<file path="config.mk">
export PLATFORM = ihp-sg13g2
export DESIGN_NAME = viterbi_fifo_read_controller
export DESIGN_NICKNAME = d
export VERILOG_FILES = /design/src/rtl/viterbi_fifo_read_controller.sv
export SDC_FILE = /design/constraint.sdc
export NUM_CORES = 1
export LEC_CHECK = 0
export BUFFER_PORTS_ARGS = -buffer_cell sg13g2_buf_4
export CORE_AREA = 18 18 97 100
export DETAILED_ROUTE_END_ITERATION = 12
export DIE_AREA = 0 0 115 118
export GPL_ROUTABILITY_DRIVEN = 1
export PLACE_DENSITY = 0.74
export SYNTH_ARGS = -nofsm -noshare
export SYNTH_HDL_FRONTEND = slang
export SYNTH_SLANG_ARGS = --single-unit
export TNS_END_PERCENT = 5
</file>
<file path="constraint.sdc">
create_clock -name clk -period 1 [get_ports clk]
set_input_delay 0.05 -clock clk [delete_from_list [all_inputs] [get_ports clk]]
set_output_delay 0.05 -clock clk [all_outputs]
set_load 0.01 [all_outputs]
</file>
<file path="src/rtl/viterbi_fifo_read_controller.sv">
`default_nettype none
// ============================================================================
// Module      : viterbi_fifo_read_controller
// Description : Drains the Viterbi chunk FIFO bank in strict round-robin
//               order. Each head entry is handed to the Viterbi engine, and
//               the entry is popped once the engine reports completion.
// Revision    : 1.0 - initial release
// ============================================================================
module viterbi_fifo_read_controller #(
  parameter int NUM_OF_CHUNKS        = 5,
  parameter int NUM_OF_VITERBI_FIFOS = 4,
  parameter int COUNT_WIDTH          = 16,
  localparam int LW = (NUM_OF_CHUNKS > 1) ? $clog2(NUM_OF_CHUNKS) : 1,
  localparam int PW = $clog2(NUM_OF_VITERBI_FIFOS)
) (
  input  logic                            clk,
  input  logic                            rst_n,
  input  logic                            i_en_fifo,
  input  logic [NUM_OF_VITERBI_FIFOS-1:0] i_empty,
  input  logic [LW-1:0]                   i_fifo_start_loc [NUM_OF_VITERBI_FIFOS-1:0],
  input  logic                            i_viterbi_done,
  output logic                            o_init_n,
  output logic [NUM_OF_VITERBI_FIFOS-1:0] o_pop_n,
  output logic                            o_viterbi_start,
  output logic [PW-1:0]                   o_viterbi_fifo_sel,
  output logic [LW-1:0]                   o_viterbi_start_loc,
  output logic                            o_busy,
  output logic [COUNT_WIDTH-1:0]          o_read_count
);

  localparam logic [PW-1:0] c_ptr_last = PW'(NUM_OF_VITERBI_FIFOS - 1);
  localparam logic [PW-1:0] c_ptr_one  = PW'(1);
  localparam logic [COUNT_WIDTH-1:0] c_cnt_one = COUNT_WIDTH'(1);
  localparam logic [NUM_OF_VITERBI_FIFOS-1:0] c_onehot0 =
    {{(NUM_OF_VITERBI_FIFOS-1){1'b0}}, 1'b1};

  typedef enum logic [1:0] {
    S_IDLE = 2'd0,
    S_WAIT = 2'd1,
    S_BUSY = 2'd2
  } state_t;

  state_t                          r_state, w_state_nxt;
  logic [PW-1:0]                   r_ptr, w_ptr_nxt, w_ptr_inc;
  logic [COUNT_WIDTH-1:0]          r_read_count, w_read_count_nxt;
  logic                            r_start, w_start_nxt;
  logic [PW-1:0]                   r_sel, w_sel_nxt;
  logic [LW-1:0]                   r_loc, w_loc_nxt;
  logic                            r_busy, w_busy_nxt;
  logic [NUM_OF_VITERBI_FIFOS-1:0] r_pop_n, w_pop_n_nxt;
  logic                            w_init_n;

  // Explicit wrap so non-power-of-two FIFO counts never index past the bank.
  assign w_ptr_inc = (r_ptr == c_ptr_last) ? '0 : (r_ptr + c_ptr_one);

  // State register and registered outputs; reset aborts any in-flight entry.
  always_ff @(posedge clk or negedge rst_n) begin
    if (!rst_n) begin
      r_state      <= S_IDLE;
      r_ptr        <= '0;
      r_read_count <= '0;
      r_start      <= 1'b0;
      r_sel        <= '0;
      r_loc        <= '0;
      r_busy       <= 1'b0;
      r_pop_n      <= '1;
    end else begin
      r_state      <= w_state_nxt;
      r_ptr        <= w_ptr_nxt;
      r_read_count <= w_read_count_nxt;
      r_start      <= w_start_nxt;
      r_sel        <= w_sel_nxt;
      r_loc        <= w_loc_nxt;
      r_busy       <= w_busy_nxt;
      r_pop_n      <= w_pop_n_nxt;
    end
  end

  // Next-state and next-output logic; start and pop are single-cycle strobes.
  always_comb begin
    w_state_nxt      = r_state;
    w_ptr_nxt        = r_ptr;
    w_read_count_nxt = r_read_count;
    w_start_nxt      = 1'b0;
    w_sel_nxt        = r_sel;
    w_loc_nxt        = r_loc;
    w_busy_nxt       = r_busy;
    w_pop_n_nxt      = '1;
    w_init_n         = 1'b1;
    case (r_state)
      S_IDLE: begin
        w_busy_nxt = 1'b0;
        if (i_en_fifo) begin
          w_init_n         = 1'b0;
          w_ptr_nxt        = '0;
          w_read_count_nxt = '0;
          w_state_nxt      = S_WAIT;
        end
      end
      S_WAIT: begin
        w_busy_nxt = 1'b0;
        if (!i_en_fifo) begin
          w_state_nxt = S_IDLE;
        end else if (!i_empty[r_ptr]) begin
          w_start_nxt = 1'b1;
          w_sel_nxt   = r_ptr;
          w_loc_nxt   = i_fifo_start_loc[r_ptr];
          w_busy_nxt  = 1'b1;
          w_state_nxt = S_BUSY;
        end
      end
      S_BUSY: begin
        // A disable here is deferred: the entry still completes and pops.
        if (i_viterbi_done) begin
          w_pop_n_nxt      = ~(c_onehot0 << r_ptr);
          w_ptr_nxt        = w_ptr_inc;
          w_read_count_nxt = r_read_count + c_cnt_one;
          w_busy_nxt       = 1'b0;
          w_state_nxt      = i_en_fifo ? S_WAIT : S_IDLE;
        end
      end
      default: begin
        w_state_nxt = S_IDLE;
      end
    endcase
  end

  // Only init_n is combinational; it is held inactive while reset is applied.
  assign o_init_n            = w_init_n | ~rst_n;
  assign o_pop_n             = r_pop_n;
  assign o_viterbi_start     = r_start;
  assign o_viterbi_fifo_sel  = r_sel;
  assign o_viterbi_start_loc = r_loc;
  assign o_busy              = r_busy;
  assign o_read_count        = r_read_count;

endmodule
`default_nettype wire

</file>
# Yosys cells after proc, flatten, opt, wreduce, memory -nomap -nowiden
# Cells that the tools add are included.
dict set report totals {
  input_bits 20
  out_inout_bits 28
  latch_bits 0
  word_cells 55
  ff_bits 31
  rom_bits 0
  mem_bits_rw 0
  mem_count 0
}
dict set report classes {
  mul 0
  addsub 2
  n_bitwise 4
  n_shift 1
  n_eq_ne 6
  mux 26
  div 0
  n_reduce_logical 7
  order_cmp 1
}
# cell count
set op_table {}
lappend op_table {{$mux 16} 2}
lappend op_table {{$pmux 16 s2} 1}
lappend op_table {{$add 16x1->16 const B} 1}
lappend op_table {{$mux 2} 7}
lappend op_table {{$reduce_and 3->1} 3}
lappend op_table {{$mux 1} 8}
lappend op_table {{$mux 4} 2}
lappend op_table {{$bmux 3 s2} 1}
lappend op_table {{$pmux 2 s3} 1}
lappend op_table {{$eq 2x2->1 const B} 2}
lappend op_table {{$ne 2x2->1 const B} 2}
lappend op_table {{$not 4->4} 1}
lappend op_table {{$pmux 2 s2} 1}
lappend op_table {{$shl 1x2->4 const A} 1}
lappend op_table {{$lt 2x3->1 const B} 1}
lappend op_table {{$mux 3} 1}
lappend op_table {{$ne 3x3->1 const B} 1}
lappend op_table {{$pmux 1 s3} 1}
lappend op_table {{$reduce_bool 3->1} 1}
lappend op_table {{$add 2x1->2 const B} 1}
lappend op_table {{$bmux 1 s2} 1}
lappend op_table {{$eq 2x1->1 const B} 1}
lappend op_table {{$logic_not 2->1} 1}
lappend op_table {{$not 1->1} 2}
lappend op_table {{other kinds (3)} 3}

# Logic depth before layout (Yosys ltp)
# Gate-level depths: netlist of run 1.
dict set report logic_depth {
  depth_word 5
  mapped_depth 5
  ltp_nobuf 4
}

# Worst setup path after synthesis of run 1
# No wires, ideal clock.
dict set report synth_timing {
  path_type {reg-to-reg}
  from {reg r_read_count[2] (netlist: o_read_count[2])}
  to {reg r_read_count[15] (netlist: o_read_count[15])}
  n_path_buf 1
  path_slack_ps 0
  required_ps 877
  stages_incl_launch_ff 6
  arrival_ps 877
  setup_ps 123
  period_less_slack_ps 1000
  cell_sequence {dfrbpq_1 > nand3_1 > buf_1 > or4_1 > or3_1 > a21oi_1}
}
dict set report synth_between {
  elab_chain_cells 3
}
# item line
set synth_rtl {}
lappend synth_rtl {{from (decl)} 45} ;# logic [COUNT_WIDTH-1:0] r_read_count, w_read_count_nxt;
lappend synth_rtl {{from (signal assigned)} 70} ;# r_read_count <= w_read_count_nxt;
lappend synth_rtl {{$add 16x1->16} 117} ;# w_read_count_nxt = r_read_count + c_cnt_one;
lappend synth_rtl {{$mux 16} 114} ;# if (i_viterbi_done) begin
lappend synth_rtl {{$pmux 16 s2} 90} ;# case (r_state)
# Every way passes these cells. The select of a mux whose other input is x is not followed.
# A chain may end at the register's enable or synchronous reset.

# Worst setup path in the final report of run 1
dict set report layout_timing {
  from {reg r_read_count[0] (netlist: o_read_count[0])}
  to {reg r_read_count[12] (netlist: o_read_count[12])}
}
# The elaborated chain is that of the path after synthesis.

==> results of run 1 <==
state kept, by name, summed over array words and instances (netlist names):
register and count:
o_read_count 16, o_pop_n 4, o_viterbi_start_loc 3, o_viterbi_fifo_sel 2, r_ptr 2, r_state 2
o_busy 1, o_viterbi_start 1
kinds of logic after synthesis:
| logic type | synth area share (%) |
|---|---|
| simple gates | 21.7 |
| flops | 53.3 |
| compound gates | 8.47 |
| buf+inv | 4.72 |
| mux | 9.24 |
| xor+xnor | 2.55 |
final cells by class:
cell class	instances	share of cell area (%)
Clock inverter	1	0.133
Sequential cell	31	37.5
Inverter	12	1.64
Multi-Input combinational cell	104	30.2
Clock buffer	9	3.20
Timing Repair Buffer	96	27.3
per-stage QoR:
step / TNS [ps] / total power, mW / utilization (%) / cells
after floorplan: 0 / 2.60 / - / 155
after global placement: -37.8 / 3.00 / 59.7 / 230
after detailed placement: -119 / 3.02 / 59.7 / 230
after CTS: -4.77 / 3.70 / 63.1 / 245
after global routing: -487 / 3.90 / 65.4 / 253
final: 0 / 3.72 / 65.4 / 253
metal layers:
| layer | vias to the layer above | track usage, % | wire (um) |
|---|---|---|---|
| Metal1 | 786 | - | - |
| Metal2 | 733 | 18.1 | 3360 |
| Metal3 | 73 | 9.84 | 2850 |
| Metal4 | 2 | 0 | 430 |
| Metal5 | - | 0 | 36 |
synth_stat cells (2+ instances only):
cell type	n
o21ai_1	10
mux4_1	4
and2_1	5
nor2_1	8
or3_1	5
dfrbpq_1	31
a21oi_1	10
nor2b_1	3
nand2b_1	3
buf_1	6
nand4_1	6
nand2_1	6
mux2_1	5
a22oi_1	2
xor2_1	3
nand3_1	11
nor3_1	5
or2_1	2
inv_1	11
a21o_1	3
xnor2_1	2
nor4_1	6
or4_1	2
final timing paths:
check	startpoint	endpoint	slack [ps]	depth (start not counted)
setup / recovery	o_read_count[0]	o_read_count[12]	1	5
hold / removal	rst_n	o_read_count[11]	40	1
setup reg to reg	o_read_count[0]	o_read_count[12]	1	5
hold reg to reg	o_read_count[0]	o_read_count[0]	310	1
max in group asynchronous	rst_n	o_read_count[7]	670	2
min in group clk	i_viterbi_done	r_state[1]	90	3
what timing repair did:
item | 4_1_cts | 5_1_grt
endpoints found under the hold margin | 1 | 0
setup buffers | 4 | 8
gates resized for setup | 10 | 18
pin swaps | 1 | 14
hold buffers | 1 | 0
endpoints found under the setup margin | 9 | 20
critical path: cells and delay by family (launching register included):
kind	cells	cell delay, ps
AO/OA/AOI/OAI	1	100
buffers and inverters	1	120
flip-flops	1	210
AND/OR/NAND/NOR	3	440
where the power goes:
part / total (mW) / switching [mW] / internal (mW)
clock network: 0.625 / 0.294 / 0.331
registers: 2.10 / 0.102 / 1.99
logic: 0.997 / 0.438 / 0.559
==> results_dict.tcl, run 1 <==
set metrics [dict create \
    status "finished clean" \
    dieHeight_um 118 \
    overflow 0 \
    vias 1594 \
    vdd_drop_max_v 0.00606 \
    netlist.area_leader.share_pct 53.3 \
    required_ps 1110 \
    grt_usage_pct 6.80 \
    syn_nets 175 \
    drv_fanout 0 \
    period_share_pct 99.9 \
    cts_tree "done" \
    io_pins 48 \
    drc_errors 0 \
    antenna_left 0 \
    finClkSkew_ps 6.74 \
    synth_area_leaders "dfrbpq_1 (53%), mux4_1 (5.4%), nand3_1 (3.5%)" \
    max_cap_viol_count 0 \
    regArea_mm2 0.00153 \
    max_freq_mhz 1000 \
    grt_pass1_vias 1501 \
    ys_seq_area_share_pct 53.3 \
    num_rows 21 \
    cts.sinks 31 \
    synth_warnings 1 \
    rsz0062_at_grt "yes" \
    syn_inst 155 \
    cts-root-buf "buf_4" \
    die_area_mm2 0.0136 \
    grt_pass1_wl_um 9960 \
    synth_cell_types 29 \
    yosysTopAreaCell "dfrbpq_1" \
    drt_iter0_drc 158 \
    timing.hold.ws_ps 41.3 \
    layout-drive-gt1-share_pct 34.8 \
    most-common-layout-cells "buf_4 (56), buf_1 (35), dfrbpq_1 (23)" \
    numCtsBuffers 9 \
    num-fill-cells 298 \
    coreArea_mm2 0.00625 \
    dieWidth_um 115 \
    hold_class "in -> async" \
    p_leak_nw 169 \
    hold_viol 0 \
    syn_area_mm2 0.00285 \
    critPathMaxStageDelay_ps 230 \
    pre_cts_slack_ps -44.7 \
    viasPerCell 6.30 \
    io_buffers 47 \
    period_minus_slack_ps 999 \
    fin_area_mm2 0.00409 \
    diodes 0 \
    clockBufferDepth 2 \
    worst_slack_ps 1.13 \
    multi_input_area_mm2 0.00124 \
    cp-end-kind "flop" \
    finalSetupViolations 0 \
    routed_wl_um 6680 \
    worst_pin_slew_ps 221 \
    relSlewSlack_pct 91.2 \
    taps 0 \
    antenna_found_initial 0 \
    cp.arrival_ps 1110 \
    clk_pin_slew_ps 40 \
    area_growth_syn_to_layout_pct 43.5 \
    finalMaxSlewViolations 0 \
    place_area_mm2 0.00373 \
    clk_latency_ps 220 \
    crit_path_start_kind "flop" \
    layout.nets 274 \
    wire_per_inst_um 26.4 \
    htreeDepth 3 \
    drt_first_pass_iters 4 \
    grt_max_degree 9 \
    critical_path.cell_chain "nand3_1 > buf_2 > or4_1 > nor3_1 > a21o_1" \
    initial_core_util_pct 45.6 \
    syn_avg_cell_area_um2 18.4 \
    worstSetupPathType "reg -> reg" \
    path_max_fanout 6 \
    ys.flop_type "dfrbpq_1" \
    dp_hpwl_um 5080 \
    power_density_mw_per_mm2 910 \
    finalWeightedCongestion 0.494 \
    crit_slowest_cell "or4_1" \
    synth_seq_cells 31 \
    final_common_cell "buf_4" \
]
No activity file was read; power rests on OpenSTA's default activity.
==> inputs of run 2 (changes only) <==
GPL_TIMING_DRIVEN = 0   (was unset)
==> run 2 against run 1 <==
  * The run now ends with setup timing unresolved
  * Routed wire length grew 3.2%
  * Die area is the same
  * Clock skew shrank 2.4 ps
  * Setup slack lost 32 ps
  * Critical path depth is the same
  * Flip-flop and latch count is the same
  * Critical path type unchanged
  * Largest cell class unchanged
  * Highest routed layer unchanged
==> results_dict.tcl, run 2 (synthesized netlist as in run 1, its figures left out) <==
set metrics [dict create \
    status "finished, violations left" \
    violations "setup timing" \
    final_common_cell "buf_4" \
    antenna_left 0 \
    antenna_found_initial 0 \
    io_buffers 47 \
    drt_iter0_drc 141 \
    crit_path_start_kind "flop" \
    largest_reg_flops 16 \
    pre_cts_slack_ps -280 \
    worst_slack_ps -30.7 \
    drv_fanout 0 \
    max_cap_viol_count 0 \
    relSlewSlack_pct 90.3 \
    routed_wl_um 6890 \
    clk_latency_ps 220 \
    num-fill-cells 308 \
    initial_core_util_pct 45.6 \
    rr_worst_depth 5 \
    io_pins 48 \
    worst_pin_slew_ps 243 \
    diodes 0 \
    rsz0062_at_grt "yes" \
    hold_viol 0 \
    grt_max_degree 9 \
    period_share_pct 103 \
    hold_class "in -> reg" \
    regArea_mm2 0.00155 \
    layout-drive-gt1-share_pct 40.9 \
    layout.nets 263 \
    cts-root-buf "buf_4" \
    finalMaxSlewViolations 0 \
    htreeDepth 3 \
    taps 0 \
    finalWeightedCongestion 0.485 \
    grt_pass1_wl_um 10100 \
    num_rows 21 \
    clockBufferDepth 2 \
    numCtsBuffers 9 \
    grt_pass1_vias 1474 \
    worstSetupPathType "reg -> reg" \
    grt_usage_pct 6.96 \
    p_leak_nw 163 \
    cts.sinks 31 \
    dieWidth_um 115 \
    finalSetupViolations 2 \
    fin_util_pct 65.9 \
    vdd_drop_max_v 0.00703 \
    required_ps 1090 \
    power.total_mw 3.83 \
    clk_pin_slew_ps 40 \
    coreArea_mm2 0.00625 \
    path_max_fanout 7 \
    power_density_mw_per_mm2 931 \
    vias 1516 \
    period_minus_slack_ps 1030 \
    hold_depth 3 \
    max_freq_mhz 970 \
    viasPerCell 6.26 \
    cts_tree "done" \
    dieHeight_um 118 \
    cp.arrival_ps 1120 \
    dp_hpwl_um 5050 \
    overflow 0 \
    finClkSkew_ps 4.38 \
    multi_input_area_mm2 0.00127 \
    area_growth_syn_to_layout_pct 44.6 \
    wire_per_inst_um 28.5 \
    most-common-layout-cells "buf_4 (60), buf_1 (25), dfrbpq_2 (17)" \
    drt_first_pass_iters 4 \
    die_area_mm2 0.0136 \
    drc_errors 0 \
    cp-end-kind "flop" \
]
[run 2: area by class of cell]
type / instances / area share [%]
sequential: 31 / 37.6
multi-input combinational: 104 / 30.9
timing repair buffer: 79 / 24.8
clock buffer: 9 / 3.17
buffer: 6 / 1.72
inverter: 12 / 1.63
clock inverter: 1 / 0.132
[run 2: worst max-delay path, stage by stage, from the launching register on]
cell and delay (ps):
dfrbpq_2 230, and2_1 150, nand4_1 140, buf_4 120, or3_1 150, a21oi_1 110
[run 2: repair_timing]
action,4_1_cts,5_1_grt
endpoints found under the setup margin,29,17
pin swaps,6,9
endpoints found under the hold margin,1,0
gates resized for setup,32,13
hold buffers,1,0
setup buffers,10,11
[run 2: path summary, 6_finish.rpt]
check | start | endpoint | slack [ps]
min in group asynchronous | rst_n | r_ptr[1] | 160
worst min-delay path | i_viterbi_done | r_state[1] | 70
max in group asynchronous | rst_n | o_pop_n[1] | 280
worst max-delay path | o_read_count[0] | o_read_count[7] | -30
worst min register to register | o_busy | o_busy | 310
worst max register to register | o_read_count[0] | o_read_count[7] | -30
[run 2: metrics by stage]
stage	hold WS, ps	cells	instance area, um2	setup TNS (ps)
final	69.7	242	4120	-41.2
after global routing	58.1	242	4120	-437
after CTS	65.9	233	3960	-5.28
after detailed placement	215	212	3600	-3080
after global placement	212	202	3530	-881
after floorplan	140	155	2850	0
[run 2: power by group]
group	internal (mW)	switching, mW	total, mW
registers	2.00	0.125	2.13
logic	0.644	0.440	1.08
clock network	0.331	0.289	0.620
total	2.98	0.853	3.83
[run 2: routing by layer]
layer / wire length, um / vias up / track usage [%] / part of all wire (%)
Metal5: 3 / - / 0 / 0.044
Metal4: 241 / 2 / 0.0681 / 3.5
Metal3: 2950 / 46 / 9.76 / 43
Metal2: 3690 / 713 / 18.9 / 54
Metal1: - / 755 / - / -
==> inputs of run 3 (changes only) <==
RECOVER_POWER = 50   (was unset)
SKIP_LAST_GASP = 1   (was unset)
==> run 3 against run 2 <==
  * The flow still finishes with violations (setup timing)
  * Highest routed layer is now Metal4
  * Clock power about the same
  * Fmax decreased by 1.8%
  * Critical path type unchanged
  * Combinational power decreased by 9%
  * Largest cell class unchanged
  * Cell count increased by 2.9%
  * Die area unchanged
  * Flip-flop and latch count unchanged
  * Largest power group unchanged
  * Cell area decreased by 1.5%
==> results_dict.tcl, run 3 (synthesized netlist as in run 1, its figures left out) <==
set metrics [dict create \
    status "finished, violations left" \
    violations "setup timing" \
    num-fill-cells 319 \
    min-delay-start "i_viterbi_done" \
    worst_pin_slew_ps 237 \
    worstSetupPathType "reg -> reg" \
    drt_iter0_drc 187 \
    dieWidth_um 115 \
    wire_per_inst_um 27.2 \
    initial_core_util_pct 45.6 \
    path_max_fanout 5 \
    grt_usage_pct 6.91 \
    period_minus_slack_ps 1050 \
    dieHeight_um 118 \
    finalMaxSlewViolations 0 \
    num_rows 21 \
    cts_tree "done" \
    drt_first_pass_iters 4 \
    fin_cells 249 \
    fin_area_mm2 0.00406 \
    dr_wl_metal4_um 336 \
    largest_reg_flops 16 \
    dp_hpwl_um 5050 \
    power_density_mw_per_mm2 916 \
    taps 0 \
    crit_buf_inv 2 \
    cts-root-buf "buf_4" \
    place_area_mm2 0.00360 \
    most-common-layout-cells "buf_4 (45), buf_1 (38), dfrbpq_2 (16)" \
    finalSetupViolations 5 \
    clockBufferDepth 2 \
    r2r_start "o_read_count[0]" \
    vias 1539 \
    cp-end-kind "flop" \
    grt_pass1_wl_um 10100 \
    finalWeightedCongestion 0.485 \
    crit_path_start_kind "flop" \
    max_cap_viol_count 0 \
    grt_pass1_vias 1474 \
    crit_slowest_cell "dfrbpq_2" \
    overflow 0 \
    layout-drive-gt1-share_pct 31.7 \
    io_pins 48 \
    pre_cts_slack_ps -280 \
    coreArea_mm2 0.00625 \
    area_growth_syn_to_layout_pct 42.4 \
    max_freq_mhz 953 \
    grt_max_degree 9 \
    p_leak_nw 163 \
    layout.nets 270 \
    diodes 0 \
    rsz0062_at_grt "yes" \
    cpMostUsedCell "buf_1" \
    viasPerCell 6.18 \
    die_area_mm2 0.0136 \
    crit_family "simple AND/OR/NAND/NOR gates" \
    timing.hold.ws_ps 69.4 \
    drc_errors 0 \
    numCtsBuffers 9 \
    cp-startpoint "o_read_count[0]" \
    relSlewSlack_pct 90.6 \
    critical_path.cell_chain "buf_1 > nand3_1 > buf_1 > or3_1 > nor4_1 > a21o_1" \
    routed_wl_um 6780 \
    critPathMaxStageDelay_ps 210 \
    worst_slack_ps -49.5 \
    cts.sinks 31 \
    place_inst 212 \
    final_common_cell "buf_4" \
    cp.arrival_ps 1150 \
    required_ps 1110 \
    dr_wl_metal3_um 2910 \
    power.total_mw 3.71 \
    hold_class "in -> reg" \
    clk_pin_slew_ps 40 \
    io_buffers 47 \
    drt-metal2-wl_um 3530 \
    drv_fanout 0 \
    top_layer "Metal4" \
    antenna_found_initial 0 \
    period_share_pct 105 \
    vdd_drop_max_v 0.00635 \
    clk_latency_ps 220 \
    hold_viol 0 \
    finClkSkew_ps 4.08 \
    htreeDepth 3 \
    antenna_left 0 \
]
-- run 3: changes by cell type in the layout (fill, tap and decap cells not counted), moves of 2 or more --
cell           previous run  this run
buf_4                    60        45
nor4_1                    1         3
nor4_2                    5         3
dlygate4sd2_1             0         9
buf_1                    25        38
-- run 3: what timing repair did --
| action | 4_1_cts | 5_1_grt |
|---|---|---|
| resized for setup | 25 | 12 |
| endpoints found under the setup margin | 29 | 19 |
| cloned | 0 | 0 |
| pin swaps | 5 | 6 |
| hold endpoints to repair | 1 | 0 |
| hold buffers | 1 | 0 |
| setup buffers | 10 | 19 |
-- run 3: through the flow --
step | TNS [ps] | util (%)
2_1_floorplan | 0 | -
3_3_place_gp | -881 | 56.5
3_5_place_dp | -3080 | 57.6
4_1_cts | -136 | 62.7
5_1_grt | -622 | 64.9
6_report | -79.6 | 64.9
-- run 3: cell type report --
type	count	area, um2	share of cell area [%]
Timing Repair Buffer	87	1010	25.0
Clock buffer	9	131	3.22
Sequential cell	31	1550	38.2
Inverter	12	67.1	1.66
Buffer	5	47.2	1.16
Multi-Input combinational cell	104	1240	30.6
Clock inverter	1	5.44	0.134
-- run 3: worst paths after layout --
kind	to	slack [ps]	cells past startpoint
min in group asynchronous	r_ptr[1]	260	2
worst max-delay path	o_read_count[10]	-50	6
max in group asynchronous	o_pop_n[1]	190	4
worst min register to register	o_read_count[14]	310	2
worst min-delay path	r_state[1]	70	3
worst max register to register	o_read_count[10]	-50	6
-- run 3: power by group --
part | switching (mW) | internal, mW
clock | 0.290 | 0.331
combinational | 0.436 | 0.552
sequential | 0.104 | 2.00
-- run 3: routing by layer --
layer | global-route usage (%) | up-vias
Metal1 | - | 770
Metal2 | 18.6 | 706
Metal3 | 9.79 | 63
Metal4 | 0.0681 | 0
Metal5 | 0 | -
-- run 3: tightest hold or removal path, cell delays in order --
cell and delay (ps):
buf_4 70, nand2b_1 80, o21ai_1 50
